**src/rtl/apb_pkg.sv**
```systemverilog
// Shared definitions for the multi-slave APB master: FSM encoding,
// response status bundle and the default ACCESS timeout.
package apb_pkg;

  localparam logic [1:0] ST_IDLE   = 2'd0;
  localparam logic [1:0] ST_SETUP  = 2'd1;
  localparam logic [1:0] ST_ACCESS = 2'd2;

  localparam int DEFAULT_TIMEOUT = 16;

  typedef struct packed {
    logic err;
    logic timeout;
  } rsp_status_t;

endpackage

```
**src/rtl/apb_slave_mux.sv**
```systemverilog
// Picks the PREADY/PSLVERR/PRDATA of the slave addressed by the captured
// index; every other slave's response lines are ignored.
module apb_slave_mux #(
  parameter int NUM_SLV = 4,
  parameter int DATA_W  = 21,
  parameter int IDX_W   = 2
) (
  input  logic [IDX_W-1:0]          sel_idx,
  input  logic [NUM_SLV-1:0]        PREADY,
  input  logic [NUM_SLV-1:0]        PSLVERR,
  input  logic [NUM_SLV*DATA_W-1:0] PRDATA,
  output logic                      sel_ready,
  output logic                      sel_err,
  output logic [DATA_W-1:0]         sel_rdata
);

  always_comb begin
    sel_ready = 1'b0;
    sel_err   = 1'b0;
    sel_rdata = '0;
    for (int i = 0; i < NUM_SLV; i++) begin
      if (sel_idx == IDX_W'(i)) begin
        sel_ready = PREADY[i];
        sel_err   = PSLVERR[i];
        sel_rdata = PRDATA[i*DATA_W +: DATA_W];
      end
    end
  end

endmodule

```
**src/rtl/apb_master_mc.sv**
```systemverilog
// Multi-slave APB3 master: takes one CPU request at a time, runs a SETUP/ACCESS
// transfer to the decoded slave and returns data, slave error and timeout status.
module apb_master_mc
  import apb_pkg::*;
#(
  parameter int  ADDR_W  = 8,
  parameter int  DATA_W  = 21,
  parameter int  NUM_SLV = 4,
  parameter int  TIMEOUT = DEFAULT_TIMEOUT,
  localparam int IDX_W   = (NUM_SLV > 1) ? $clog2(NUM_SLV) : 1
) (
  input  logic                      PCLK,
  input  logic                      PRESETn,
  input  logic                      req_valid,
  output logic                      req_ready,
  input  logic                      req_write,
  input  logic [IDX_W-1:0]          req_idx,
  input  logic [ADDR_W-1:0]         req_addr,
  input  logic [DATA_W-1:0]         req_wdata,
  output logic                      rsp_valid,
  output logic [DATA_W-1:0]         rsp_rdata,
  output logic                      rsp_err,
  output logic                      rsp_timeout,
  output logic [NUM_SLV-1:0]        PSEL,
  output logic                      PENABLE,
  output logic [ADDR_W-1:0]         PADDR,
  output logic                      PWRITE,
  output logic [DATA_W-1:0]         PWDATA,
  input  logic [NUM_SLV-1:0]        PREADY,
  input  logic [NUM_SLV*DATA_W-1:0] PRDATA,
  input  logic [NUM_SLV-1:0]        PSLVERR
);

  localparam int CNT_W   = (TIMEOUT > 0) ? $clog2(TIMEOUT + 1) : 1;
  localparam int TO_LAST = (TIMEOUT > 0) ? TIMEOUT - 1 : 0;
  localparam logic [IDX_W:0] SLV_LIMIT = (IDX_W + 1)'(NUM_SLV);

  logic [1:0]         state;
  logic [IDX_W-1:0]   sel_idx;
  logic [CNT_W-1:0]   wait_cnt;
  rsp_status_t        rsp_stat;
  logic [NUM_SLV-1:0] psel_dec;
  logic               decode_err;
  logic               timeout_hit;
  logic               sel_ready;
  logic               sel_err;
  logic [DATA_W-1:0]  sel_rdata;

  apb_slave_mux #(
    .NUM_SLV (NUM_SLV),
    .DATA_W  (DATA_W),
    .IDX_W   (IDX_W)
  ) u_mux (
    .sel_idx   (sel_idx),
    .PREADY    (PREADY),
    .PSLVERR   (PSLVERR),
    .PRDATA    (PRDATA),
    .sel_ready (sel_ready),
    .sel_err   (sel_err),
    .sel_rdata (sel_rdata)
  );

  always_comb begin
    psel_dec = '0;
    for (int i = 0; i < NUM_SLV; i++) begin
      psel_dec[i] = (req_idx == IDX_W'(i));
    end
  end

  assign decode_err  = ({1'b0, req_idx} >= SLV_LIMIT);
  // The abort fires on the edge that would make the waited-cycle count reach TIMEOUT.
  assign timeout_hit = (TIMEOUT > 0) && (wait_cnt == CNT_W'(TO_LAST));
  assign rsp_err     = rsp_stat.err;
  assign rsp_timeout = rsp_stat.timeout;

  always_ff @(posedge PCLK or negedge PRESETn) begin
    if (!PRESETn) begin
      state     <= ST_IDLE;
      req_ready <= 1'b0;
      sel_idx   <= '0;
      wait_cnt  <= '0;
      rsp_valid <= 1'b0;
      rsp_stat  <= '0;
      rsp_rdata <= '0;
      PSEL      <= '0;
      PENABLE   <= 1'b0;
      PADDR     <= '0;
      PWRITE    <= 1'b0;
      PWDATA    <= '0;
    end else begin
      rsp_valid <= 1'b0;
      rsp_stat  <= '0;
      case (state)
        ST_IDLE: begin
          req_ready <= 1'b1;
          if (req_valid && req_ready) begin
            if (decode_err) begin
              rsp_valid    <= 1'b1;
              rsp_stat.err <= 1'b1;
              rsp_rdata    <= '0;
            end else begin
              PWRITE    <= req_write;
              PADDR     <= req_addr;
              PWDATA    <= req_wdata;
              PSEL      <= psel_dec;
              sel_idx   <= req_idx;
              req_ready <= 1'b0;
              state     <= ST_SETUP;
            end
          end
        end
        ST_SETUP: begin
          PENABLE  <= 1'b1;
          wait_cnt <= '0;
          state    <= ST_ACCESS;
        end
        ST_ACCESS: begin
          // PREADY is checked first so a ready slave beats a simultaneous timeout.
          if (sel_ready || timeout_hit) begin
            PSEL      <= '0;
            PENABLE   <= 1'b0;
            rsp_valid <= 1'b1;
            req_ready <= 1'b1;
            state     <= ST_IDLE;
            if (sel_ready) begin
              rsp_stat.err <= sel_err;
              rsp_rdata    <= (!PWRITE && !sel_err) ? sel_rdata : '0;
            end else begin
              rsp_stat.err     <= 1'b1;
              rsp_stat.timeout <= 1'b1;
              rsp_rdata        <= '0;
            end
          end else if (wait_cnt != {CNT_W{1'b1}}) begin
            wait_cnt <= wait_cnt + CNT_W'(1);
          end
        end
        default: state <= ST_IDLE;
      endcase
    end
  end

endmodule
```
**config.mk**
```make
export PLATFORM = ihp-sg13g2
export DESIGN_NAME = apb_master_mc
export DESIGN_NICKNAME = d
export VERILOG_FILES = /design/src/rtl/apb_pkg.sv /design/src/rtl/apb_slave_mux.sv /design/src/rtl/apb_master_mc.sv
export SDC_FILE = /design/constraint.sdc
export NUM_CORES = 1
export LEC_CHECK = 0
export BUFFER_PORTS_ARGS = -buffer_cell sg13g2_buf_1
export CORE_MARGIN = 20
export CORE_UTILIZATION = 48
export DETAILED_ROUTE_END_ITERATION = 10
export PLACE_DENSITY_LB_ADDON = 0.05
export RECOVER_POWER = 100
export SLEW_MARGIN = 20
export SYNTH_ARGS = -nofsm -noshare
export SYNTH_HDL_FRONTEND = slang
export SYNTH_HIERARCHICAL = 1
export SYNTH_SLANG_ARGS = --single-unit
```
**constraint.sdc**
```tcl
create_clock -name PCLK -period 1.5 [get_ports PCLK]
set_input_delay 0.3 -clock PCLK [delete_from_list [all_inputs] [get_ports PCLK]]
set_output_delay 0.3 -clock PCLK [all_outputs]
set_load 0.02 [all_outputs]
```
==> flow_metrics.env, run 1 <==
export IMPL_start_util=0.506
export IMPL_cp_max_fo=8
export IMPL_cellPowerDensity_mw_per_mm2=1030
export IMPL_synthTopCellsByArea="dfrbpq_1 53%, mux4_1 14%, mux2_1 9.2%"
export IMPL_hold_viol_final=0
export IMPL_wl_per_cell_um=28.2
export IMPL_rsz0062_at_grt="false"
export IMPL_numCtsBuffers=17
export IMPL_drv_fanout=1
export IMPL_r2r_start="sel_idx[0]"
export IMPL_grt_pass1_wl_um=21100
export IMPL_postRouteAntennaNets=0
export IMPL_grt_usage=0.0797
export IMPL_fin_skew_ns=0.00370
export IMPL_clkTransAtPathRegs_ns=0.03
export IMPL_root_buffer="buf_4"
export IMPL_clock_sinks=69
export IMPL_num_vias=2784
export IMPL_port_buffers=186
export IMPL_ys_ff_latch=69
export IMPL_syn2layout_area_growth_pct=25.5
export IMPL_clockBufferDepth=2
export IMPL_worstMarginPinSlew_ns=0.331
export IMPL_postCtsHoldBufs=0
export IMPL_rows=29
export IMPL_grt_overflow=0
export IMPL_required_ns=1.70
export IMPL_tap_cells=0
export IMPL_min_delay_path_class="primary input to flip-flop"
export IMPL_rrSetupSlack_ns=0.11
export IMPL_diodes=0
export IMPL_drive_above_1_share=0.0364
export IMPL_clock_latency_ns=0.33
export IMPL_synth_xor_area_share=0
export IMPL_cts_max_level=4
export IMPL_synthSimpleGateAreaFrac=0.0854
export IMPL_setup_viol=0
export IMPL_routed_wl_um=14000
export IMPL_fin_nets=613
export IMPL_dieArea_mm2=0.0240
export IMPL_syn_area_per_cell_um2=23.8
export IMPL_fin_area_mm2=0.00795
export IMPL_grt_start_max_net_pins=17
export IMPL_hp_start="req_write"
export IMPL_place_area_mm2=0.00755
export IMPL_dieHeight_um=155
export IMPL_postCtsSetupBuffers=0
export IMPL_fin_setup_tns_ns=0
export IMPL_yosysUniqueCellTypes=24
export IMPL_drc=0
export IMPL_dp_hpwl_um=11800
export IMPL_worstSetupPathType="flip-flop to flip-flop"
export IMPL_period_needed_ns=1.39
export IMPL_seq_area_frac_synth=0.534
export IMPL_ir_worst_vdd_uv=12800
export IMPL_drt_initial_drc_count=71
export IMPL_syn_area_mm2=0.00633
export IMPL_netlist_area_leader_share=0.534
export IMPL_synth_nets=393
export IMPL_pin_count=187
export IMPL_gp_congestion=0.632
export IMPL_synth_comb_area_leader="multiplexers"
export IMPL_crit_arrival_ns=1.59
export IMPL_via_per_inst=5.62
export IMPL_synth_largest_area_cell="dfrbpq_1"
export IMPL_core_mm2=0.0125
export IMPL_finalCritPeriodShare=0.926
export IMPL_postCtsResizedCells=0
export IMPL_n_fill_cell=649
export IMPL_cts_tree="done"
export IMPL_syn_inst=266
export IMPL_fmax_ghz=0.720
export IMPL_failed_checks="fanout limit"
export IMPL_status="complete, but fails checks"
export IMPL_finalMaxSlewViolations=0
export IMPL_antenna_found_initial=0
export IMPL_reg2regPathDepth=5
export IMPL_rr_endpoint="rsp_rdata[11]"
export IMPL_hold_end="PWRITE"
export IMPL_muxShareOfSynthArea=0.230
export IMPL_dieWidth_um=155
export IMPL_startpoint_type="flip-flop"
export IMPL_max_slew_margin=0.868
export IMPL_crit_path_end_kind="flip-flop"
export IMPL_min_path_cells=2
export IMPL_synth_compound_area_frac=0.0556
export IMPL_p_leak_nw=329
export IMPL_first_global_vias=3135
export IMPL_drtPass1Iterations=4
export IMPL_ys_warnings_count=4
export IMPL_max_cap_violations=0
-- worst max path at each step --
stage	end	cells past startpoint	start	slack, ns
2_1_floorplan	wait_cnt[2]	7	sel_idx[0]	0.30
3_3_place_gp	rsp_rdata[12]	5	sel_idx[0]	0.13
3_5_place_dp	rsp_rdata[17]	7	PREADY[3]	0.07
4_1_cts	rsp_rdata[12]	5	sel_idx[0]	0.11
5_1_grt	rsp_rdata[12]	5	sel_idx[0]	0.02
6_report	rsp_rdata[11]	5	sel_idx[0]	0.11
-- logic make-up (layout without fill, tap and decap cells) --
family,Yosys count,in the layout
flip-flops,69,69
AND/OR/NAND/NOR,56,56
multiplexers,55,55
buffers and inverters,49,278
AO/OA/AOI/OAI,37,37
-- Yosys cell counts --
master,n
nor2_1,11
o21ai_1,27
a221oi_1,3
nand3_1,2
nor3_1,3
or2_1,1
buf_2,3
mux4_1,23
buf_8,2
buf_4,4
mux2_1,32
inv_1,27
buf_16,6
nand2_1,5
nand2b_1,4
dfrbpq_1,69
and2_1,2
a21oi_1,7
nand3b_1,2
nand4_1,22
buf_1,7
nor2_2,1
and3_1,2
and4_1,1
-- worst max-delay path, stage by stage (launching register included) --
cell and delay (ns):
dfrbpq_1 0.24, buf_1 0.26, buf_1 0.34, mux4_1 0.25, nand4_1 0.11, o21ai_1 0.06
-- registers in the layout, summed over array words and instances (netlist names) --
register	count
PADDR	8
PENABLE	1
PSEL	4
PWDATA	21
PWRITE	1
req_ready	1
rsp_err	1
rsp_rdata	21
rsp_timeout	1
rsp_valid	1
sel_idx	2
state	2
wait_cnt	5
-- routing by layer --
metal / wire length [um] / GRT usage
Metal2: 6680 / 0.179
Metal3: 7210 / 0.143
Metal4: 80 / 0
Metal5: 0 / 0
-- per-stage QoR --
step	power [mW]	utilization	hold WS, ns	std cells	setup WS (ns)
floorplan	6.32	-	0.277	266	0.299
global placement	6.88	0.603	0.277	467	0.133
detailed placement	6.91	0.603	0.275	467	0.0745
CTS	8.26	0.639	0.142	495	0.108
global route	8.56	0.634	0.132	495	0.0233
finish	8.15	0.634	0.155	495	0.112
-- cells in the final DEF (no fill, tap or decap), drive strengths merged --
master and n:
nor2 12, nand3b 2, nand2 5, nand2b 4, nand4 22, a21oi 7, mux4 23, or2 1
nand3 2, dfrbpq 69, inv 38, a221oi 3, mux2 32, and4 1, and2 2, o21ai 27
buf 240, nor3 3, and3 2
-- where the power goes --
| group | internal (mW) | total [mW] | switching (mW) |
|---|---|---|---|
| clock | 0.825 | 1.33 | 0.509 |
| sequential | 3.65 | 3.93 | 0.271 |
| combinational | 1.41 | 2.89 | 1.49 |
| total | 5.88 | 8.15 | 2.27 |
-- cell type report --
type	instances	area, um2	share of cell area
clock buffers	17	392	0.0493
clock inverters	11	59.9	0.00754
repair buffers	223	1620	0.204
inverters	27	147	0.0185
flip-flops and latches	69	3380	0.425
multi-input cells	148	2350	0.295
Note: power is estimated with default switching activity, not from simulation.
==> run 2, diff against run 1 <==
--- a/config.mk
+++ b/config.mk
@@ -14,5 +14,4 @@
 export SLEW_MARGIN = 20
 export SYNTH_ARGS = -nofsm -noshare
 export SYNTH_HDL_FRONTEND = slang
-export SYNTH_HIERARCHICAL = 1
 export SYNTH_SLANG_ARGS = --single-unit
==> flow_metrics.env, run 2 <==
export IMPL_wl_per_cell_um=28.9
export IMPL_sw_frac_of_total=0.271
export IMPL_diodes=0
export IMPL_startpoint_type="flip-flop"
export IMPL_port_buffers=186
export IMPL_dp_hpwl_um=12300
export IMPL_fin_area_mm2=0.00803
export IMPL_final_cells=503
export IMPL_syn_area_per_cell_um2=22.9
export IMPL_clockBufferDepth=2
export IMPL_place_area_mm2=0.00765
export IMPL_tap_cells=0
export IMPL_grt_overflow=0
export IMPL_grt_start_max_net_pins=17
export IMPL_num_vias=2758
export IMPL_grt_usage=0.0844
export IMPL_worstSetupPathType="flip-flop to flip-flop"
export IMPL_layout_commonest_cell="buf_1"
export IMPL_critPathMostFrequentCell="a21o_1"
export IMPL_ys_ff_latch=69
export IMPL_drtPass1Iterations=4
export IMPL_reg2regPathDepth=5
export IMPL_dieWidth_um=153
export IMPL_start_util=0.498
export IMPL_clkTransAtPathRegs_ns=0.03
export IMPL_gp_congestion=0.592
export IMPL_clockPowerShare=0.171
export IMPL_setup_viol=0
export IMPL_crit_path_end_kind="flip-flop"
export IMPL_rrSetupSlack_ns=0.21
export IMPL_synth_largest_area_cell="dfrbpq_1"
export IMPL_root_buffer="buf_4"
export IMPL_fin_nets=621
export IMPL_dieHeight_um=153
export IMPL_postRouteAntennaNets=0
export IMPL_dp_cells=475
export IMPL_fmax_ghz=0.773
export IMPL_clock_sinks=69
export IMPL_hold_end="PWDATA[14]"
export IMPL_cpPeakStageDelay_ns=0.31
export IMPL_drive_above_1_share=0.0378
export IMPL_cts_max_level=4
export IMPL_period_needed_ns=1.29
export IMPL_power_frac_comb=0.341
export IMPL_fin_skew_ns=0.00295
export IMPL_ys_warnings_count=1
export IMPL_clock_latency_ns=0.33
export IMPL_dieArea_mm2=0.0236
export IMPL_drc=0
export IMPL_syn_area_mm2=0.00618
export IMPL_pwr_share_seq=0.488
export IMPL_p_leak_nw=319
export IMPL_cts_tree="done"
export IMPL_finalCritPeriodShare=0.862
export IMPL_worst_slack_ns=0.207
export IMPL_failed_checks="fanout limit"
export IMPL_crit_path_top_delay_cell="mux4_1"
export IMPL_max_cap_violations=0
export IMPL_rr_endpoint="rsp_rdata[7]"
export IMPL_via_per_inst=5.48
export IMPL_power_mw=7.82
export IMPL_synthFlopType="dfrbpq_1"
export IMPL_status="complete, but fails checks"
export IMPL_yosysUniqueCellTypes=22
export IMPL_synth_common_cells="69 x dfrbpq_1, 31 x mux2_1, 30 x inv_1"
export IMPL_core_mm2=0.0124
export IMPL_cellPowerDensity_mw_per_mm2=973
export IMPL_hp_start="req_wdata[14]"
export IMPL_routed_wl_um=14500
export IMPL_p_int_mw=5.70
export IMPL_drv_fanout=1
export IMPL_min_path_cells=2
export IMPL_worstMarginPinSlew_ns=0.310
export IMPL_finalMaxSlewViolations=0
export IMPL_antenna_found_initial=0
export IMPL_rsz0062_at_grt="false"
export IMPL_p_switching_mw=2.12
export IMPL_pin_count=187
export IMPL_numCtsBuffers=17
export IMPL_yosysMostFrequentCell="dfrbpq_1"
export IMPL_rows=29
export IMPL_first_global_vias=3094
export IMPL_postCtsResizedCells=0
export IMPL_synthTopCellsByArea="dfrbpq_1 55%, mux4_1 14%, mux2_1 9.1%"
export IMPL_ir_worst_vdd_uv=8930
export IMPL_drt_initial_drc_count=118
export IMPL_cp_cell_sequence="mux4_1, a21o_1, buf_1, a21oi_1, a21o_1"
export IMPL_max_slew_margin=0.876
export IMPL_n_fill_cell=637
export IMPL_r2r_start="sel_idx[0]"
export IMPL_fin_setup_tns_ns=0
export IMPL_place_ws_ns=0.151
export IMPL_required_ns=1.71
export IMPL_syn_inst=270
export IMPL_synth_nets=397
export IMPL_top_regs="PWDATA x21, rsp_rdata x21, PADDR x8"
export IMPL_min_delay_path_class="primary input to flip-flop"
export IMPL_layout_common_cells="223 x buf_1, 69 x dfrbpq_1, 41 x inv_1"
export IMPL_postCtsHoldBufs=0
export IMPL_crit_arrival_ns=1.51
export IMPL_syn2layout_area_growth_pct=29.9
export IMPL_cp_max_fo=8
export IMPL_grt_pass1_wl_um=22100
export IMPL_postCtsSetupBuffers=0
export IMPL_hold_viol_final=0
export IMPL_seq_area_frac_synth=0.547
export IMPL_netlist_area_leader_share=0.547
run 2: metal layers:
| layer | global-route usage | wire length [um] |
|---|---|---|
| Metal2 | 0.218 | 8230 |
| Metal3 | 0.130 | 6210 |
| Metal4 | 0 | 98 |
| Metal5 | 0 | 0 |
run 2: logic make-up (layout without fill, tap and decap cells):
group / count (synthesis) / in the layout / share of synthesized area
compound gates: 60 / 60 / 0.102
simple gates: 38 / 38 / 0.0549
mux: 54 / 54 / 0.233
buf+inv: 49 / 282 / 0.0637
flops: 69 / 69 / 0.547
run 2: through the flow:
stage | utilization | hold slack (ns)
floorplan | - | 0.264
global placement | 0.616 | 0.286
detailed placement | 0.616 | 0.290
CTS | 0.652 | 0.143
global route | 0.647 | 0.129
finish | 0.647 | 0.156
run 2: power groups by stage:
stage / Clock, mW / Sequential (mW) / Combinational (mW)
after floorplan: 0 / 4.17 / 1.62
after global placement: 0 / 3.82 / 2.71
after detailed placement: 0 / 3.83 / 2.76
after CTS: 1.36 / 3.82 / 2.76
after global routing: 1.44 / 3.87 / 2.90
final: 1.34 / 3.81 / 2.67
run 2: critical path, delay by kind of cell, from the launching register on:
kind / cells / cell delay (ns)
AO/OA/AOI/OAI: 3 / 0.43
multiplexers: 1 / 0.31
flip-flops: 1 / 0.25
buffers and inverters: 1 / 0.18
run 2: how the worst max path moves through the flow:
stage	from	end	slack [ns]	cells past startpoint
after floorplan	PREADY[3]	PSEL[0]	0.45	6
after global placement	PSLVERR[1]	rsp_rdata[14]	0.20	6
after detailed placement	PREADY[2]	rsp_rdata[7]	0.15	6
after CTS	sel_idx[1]	rsp_rdata[19]	0.20	5
after global routing	state[0]	PWDATA[16]	0.09	6
final	sel_idx[0]	rsp_rdata[7]	0.21	5
run 2: cell type report:
type / instances / area (um2) / share of cell area
timing repair buffer: 224 / 1630 / 0.203
sequential: 69 / 3380 / 0.421
inverter: 30 / 163 / 0.0203
multi-input combinational: 152 / 2410 / 0.300
clock buffer: 17 / 392 / 0.0488
clock inverter: 11 / 59.9 / 0.00746
==> run 3, diff against run 2 <==
--- a/config.mk
+++ b/config.mk
@@ -6,9 +6,11 @@
 export NUM_CORES = 1
 export LEC_CHECK = 0
 export BUFFER_PORTS_ARGS = -buffer_cell sg13g2_buf_1
+export CORE_ASPECT_RATIO = 1.2
 export CORE_MARGIN = 20
 export CORE_UTILIZATION = 48
 export DETAILED_ROUTE_END_ITERATION = 10
+export GPL_TIMING_DRIVEN = 0
 export PLACE_DENSITY_LB_ADDON = 0.05
 export RECOVER_POWER = 100
 export SLEW_MARGIN = 20
==> flow_metrics.env, run 3 (synthesized netlist as in run 2, its figures left out) <==
export IMPL_power_mw=7.93
export IMPL_cts_tree="done"
export IMPL_cts_max_level=4
export IMPL_period_needed_ns=1.41
export IMPL_dieWidth_um=144
export IMPL_layout_common_cells="218 x buf_1, 69 x dfrbpq_1, 41 x inv_1"
export IMPL_dieHeight_um=164
export IMPL_grt_start_max_net_pins=17
export IMPL_startpoint_type="flip-flop"
export IMPL_rsz0062_at_grt="false"
export IMPL_hp_start="req_wdata[20]"
export IMPL_port_buffers=186
export IMPL_max_slew_margin=0.838
export IMPL_p_switching_mw=2.12
export IMPL_gp_congestion=0.620
export IMPL_fin_nets=628
export IMPL_wl_per_cell_um=28.3
export IMPL_status="complete, but fails checks"
export IMPL_final_cells=510
export IMPL_grt_pass1_wl_um=21300
export IMPL_postRouteAntennaNets=0
export IMPL_clkTransAtPathRegs_ns=0.03
export IMPL_pwr_share_seq=0.475
export IMPL_diodes=0
export IMPL_routed_wl_um=14400
export IMPL_rows=32
export IMPL_p_int_mw=5.81
export IMPL_drive_above_1_share=0.0608
export IMPL_core_mm2=0.0125
export IMPL_grt_overflow=0
export IMPL_dieArea_mm2=0.0236
export IMPL_power_frac_comb=0.358
export IMPL_syn2layout_area_growth_pct=32.0
export IMPL_min_delay_path_class="primary input to flip-flop"
export IMPL_drc=0
export IMPL_num_vias=2691
export IMPL_first_global_vias=3075
export IMPL_clock_sinks=69
export IMPL_fmax_ghz=0.710
export IMPL_pin_count=187
export IMPL_clockBufferDepth=2
export IMPL_worstMarginPinSlew_ns=0.406
export IMPL_postCtsResizedCells=2
export IMPL_sw_frac_of_total=0.268
export IMPL_worstSetupPathType="flip-flop to flip-flop"
export IMPL_required_ns=1.71
export IMPL_cp_max_fo=8
export IMPL_top_regs="PWDATA x21, rsp_rdata x21, PADDR x8"
export IMPL_antenna_found_initial=0
export IMPL_dp_hpwl_um=12300
export IMPL_via_per_inst=5.28
export IMPL_whs_ns=0.162
export IMPL_ir_worst_vdd_uv=8450
export IMPL_fin_skew_ns=0.00195
export IMPL_p_leak_nw=318
export IMPL_max_cap_violations=0
export IMPL_r2r_start="sel_idx[0]"
export IMPL_postCtsHoldBufs=0
export IMPL_drtPass1Iterations=4
export IMPL_numCtsBuffers=17
export IMPL_start_util=0.495
export IMPL_drv_fanout=1
export IMPL_cellPowerDensity_mw_per_mm2=972
export IMPL_dp_cells=482
export IMPL_failed_checks="fanout limit"
export IMPL_postCtsSetupBuffers=0
export IMPL_drt_initial_drc_count=95
export IMPL_finalMaxSlewViolations=0
export IMPL_crit_path_end_kind="flip-flop"
export IMPL_grt_usage=0.0837
export IMPL_tap_cells=0
export IMPL_hold_viol_final=0
export IMPL_worstSetupStartpoint="sel_idx[0]"
export IMPL_n_fill_cell=634
export IMPL_crit_arrival_ns=1.62
export IMPL_setup_viol=0
export IMPL_root_buffer="buf_4"
export IMPL_layout_commonest_cell="buf_1"
export IMPL_finalCritPeriodShare=0.939
export IMPL_clock_latency_ns=0.33
export IMPL_clockPowerShare=0.167
run 3: per-layer routing:
layer	vias up	global-route usage	wire [um]
Metal1	1513	-	-
Metal2	1170	0.200	7480
Metal3	8	0.141	6910
Metal4	0	0	23
Metal5	-	0	0
run 3: power groups by stage:
stage                     registers [mW]  logic, mW  clock network [mW]
after floorplan                     4.17       1.62                   0
after global placement              3.78       2.78                   0
after detailed placement            3.80       2.89                   0
after CTS                           3.78       2.91                1.34
after global routing                3.83       3.07                1.42
final                               3.77       2.84                1.32
run 3: final cells by class:
| type | instances | area, um2 | share of cell area |
|---|---|---|---|
| Buffer | 19 | 210 | 0.0258 |
| Clock buffer | 17 | 392 | 0.0481 |
| Clock inverter | 11 | 59.9 | 0.00734 |
| Inverter | 30 | 163 | 0.0200 |
| Multi-Input combinational cell | 152 | 2410 | 0.295 |
| Sequential cell | 69 | 3380 | 0.414 |
| Timing Repair Buffer | 212 | 1540 | 0.189 |
run 3: final timing paths:
path,to,slack [ns],depth (start not counted)
worst min register to register,wait_cnt[4],0.29,2
worst min-delay path,PWDATA[20],0.16,2
worst max register to register,req_ready,0.09,8
max in group asynchronous,wait_cnt[2],0.69,4
worst max-delay path,req_ready,0.09,8
min in group asynchronous,PWDATA[19],0.46,3
run 3: through the flow:
stage / setup slack [ns] / instance area (um2) / utilization / TNS (ns)
finish: 0.0922 / 8160 / 0.653 / 0
global route: 0.00951 / 8160 / 0.653 / 0
CTS: 0.0672 / 8170 / 0.655 / 0
detailed placement: -0.0966 / 7720 / 0.618 / -0.871
global placement: -0.683 / 7530 / 0.603 / -46.05
floorplan: 0.449 / 6180 / - / 0
run 3: worst max-delay path, cell delays in order (launching register included):
cell	delay, ns
dfrbpq_1	0.19
buf_8	0.09
mux4_1	0.28
a21o_1	0.13
buf_1	0.13
buf_8	0.11
buf_1	0.15
o21ai_1	0.13
a21oi_1	0.08
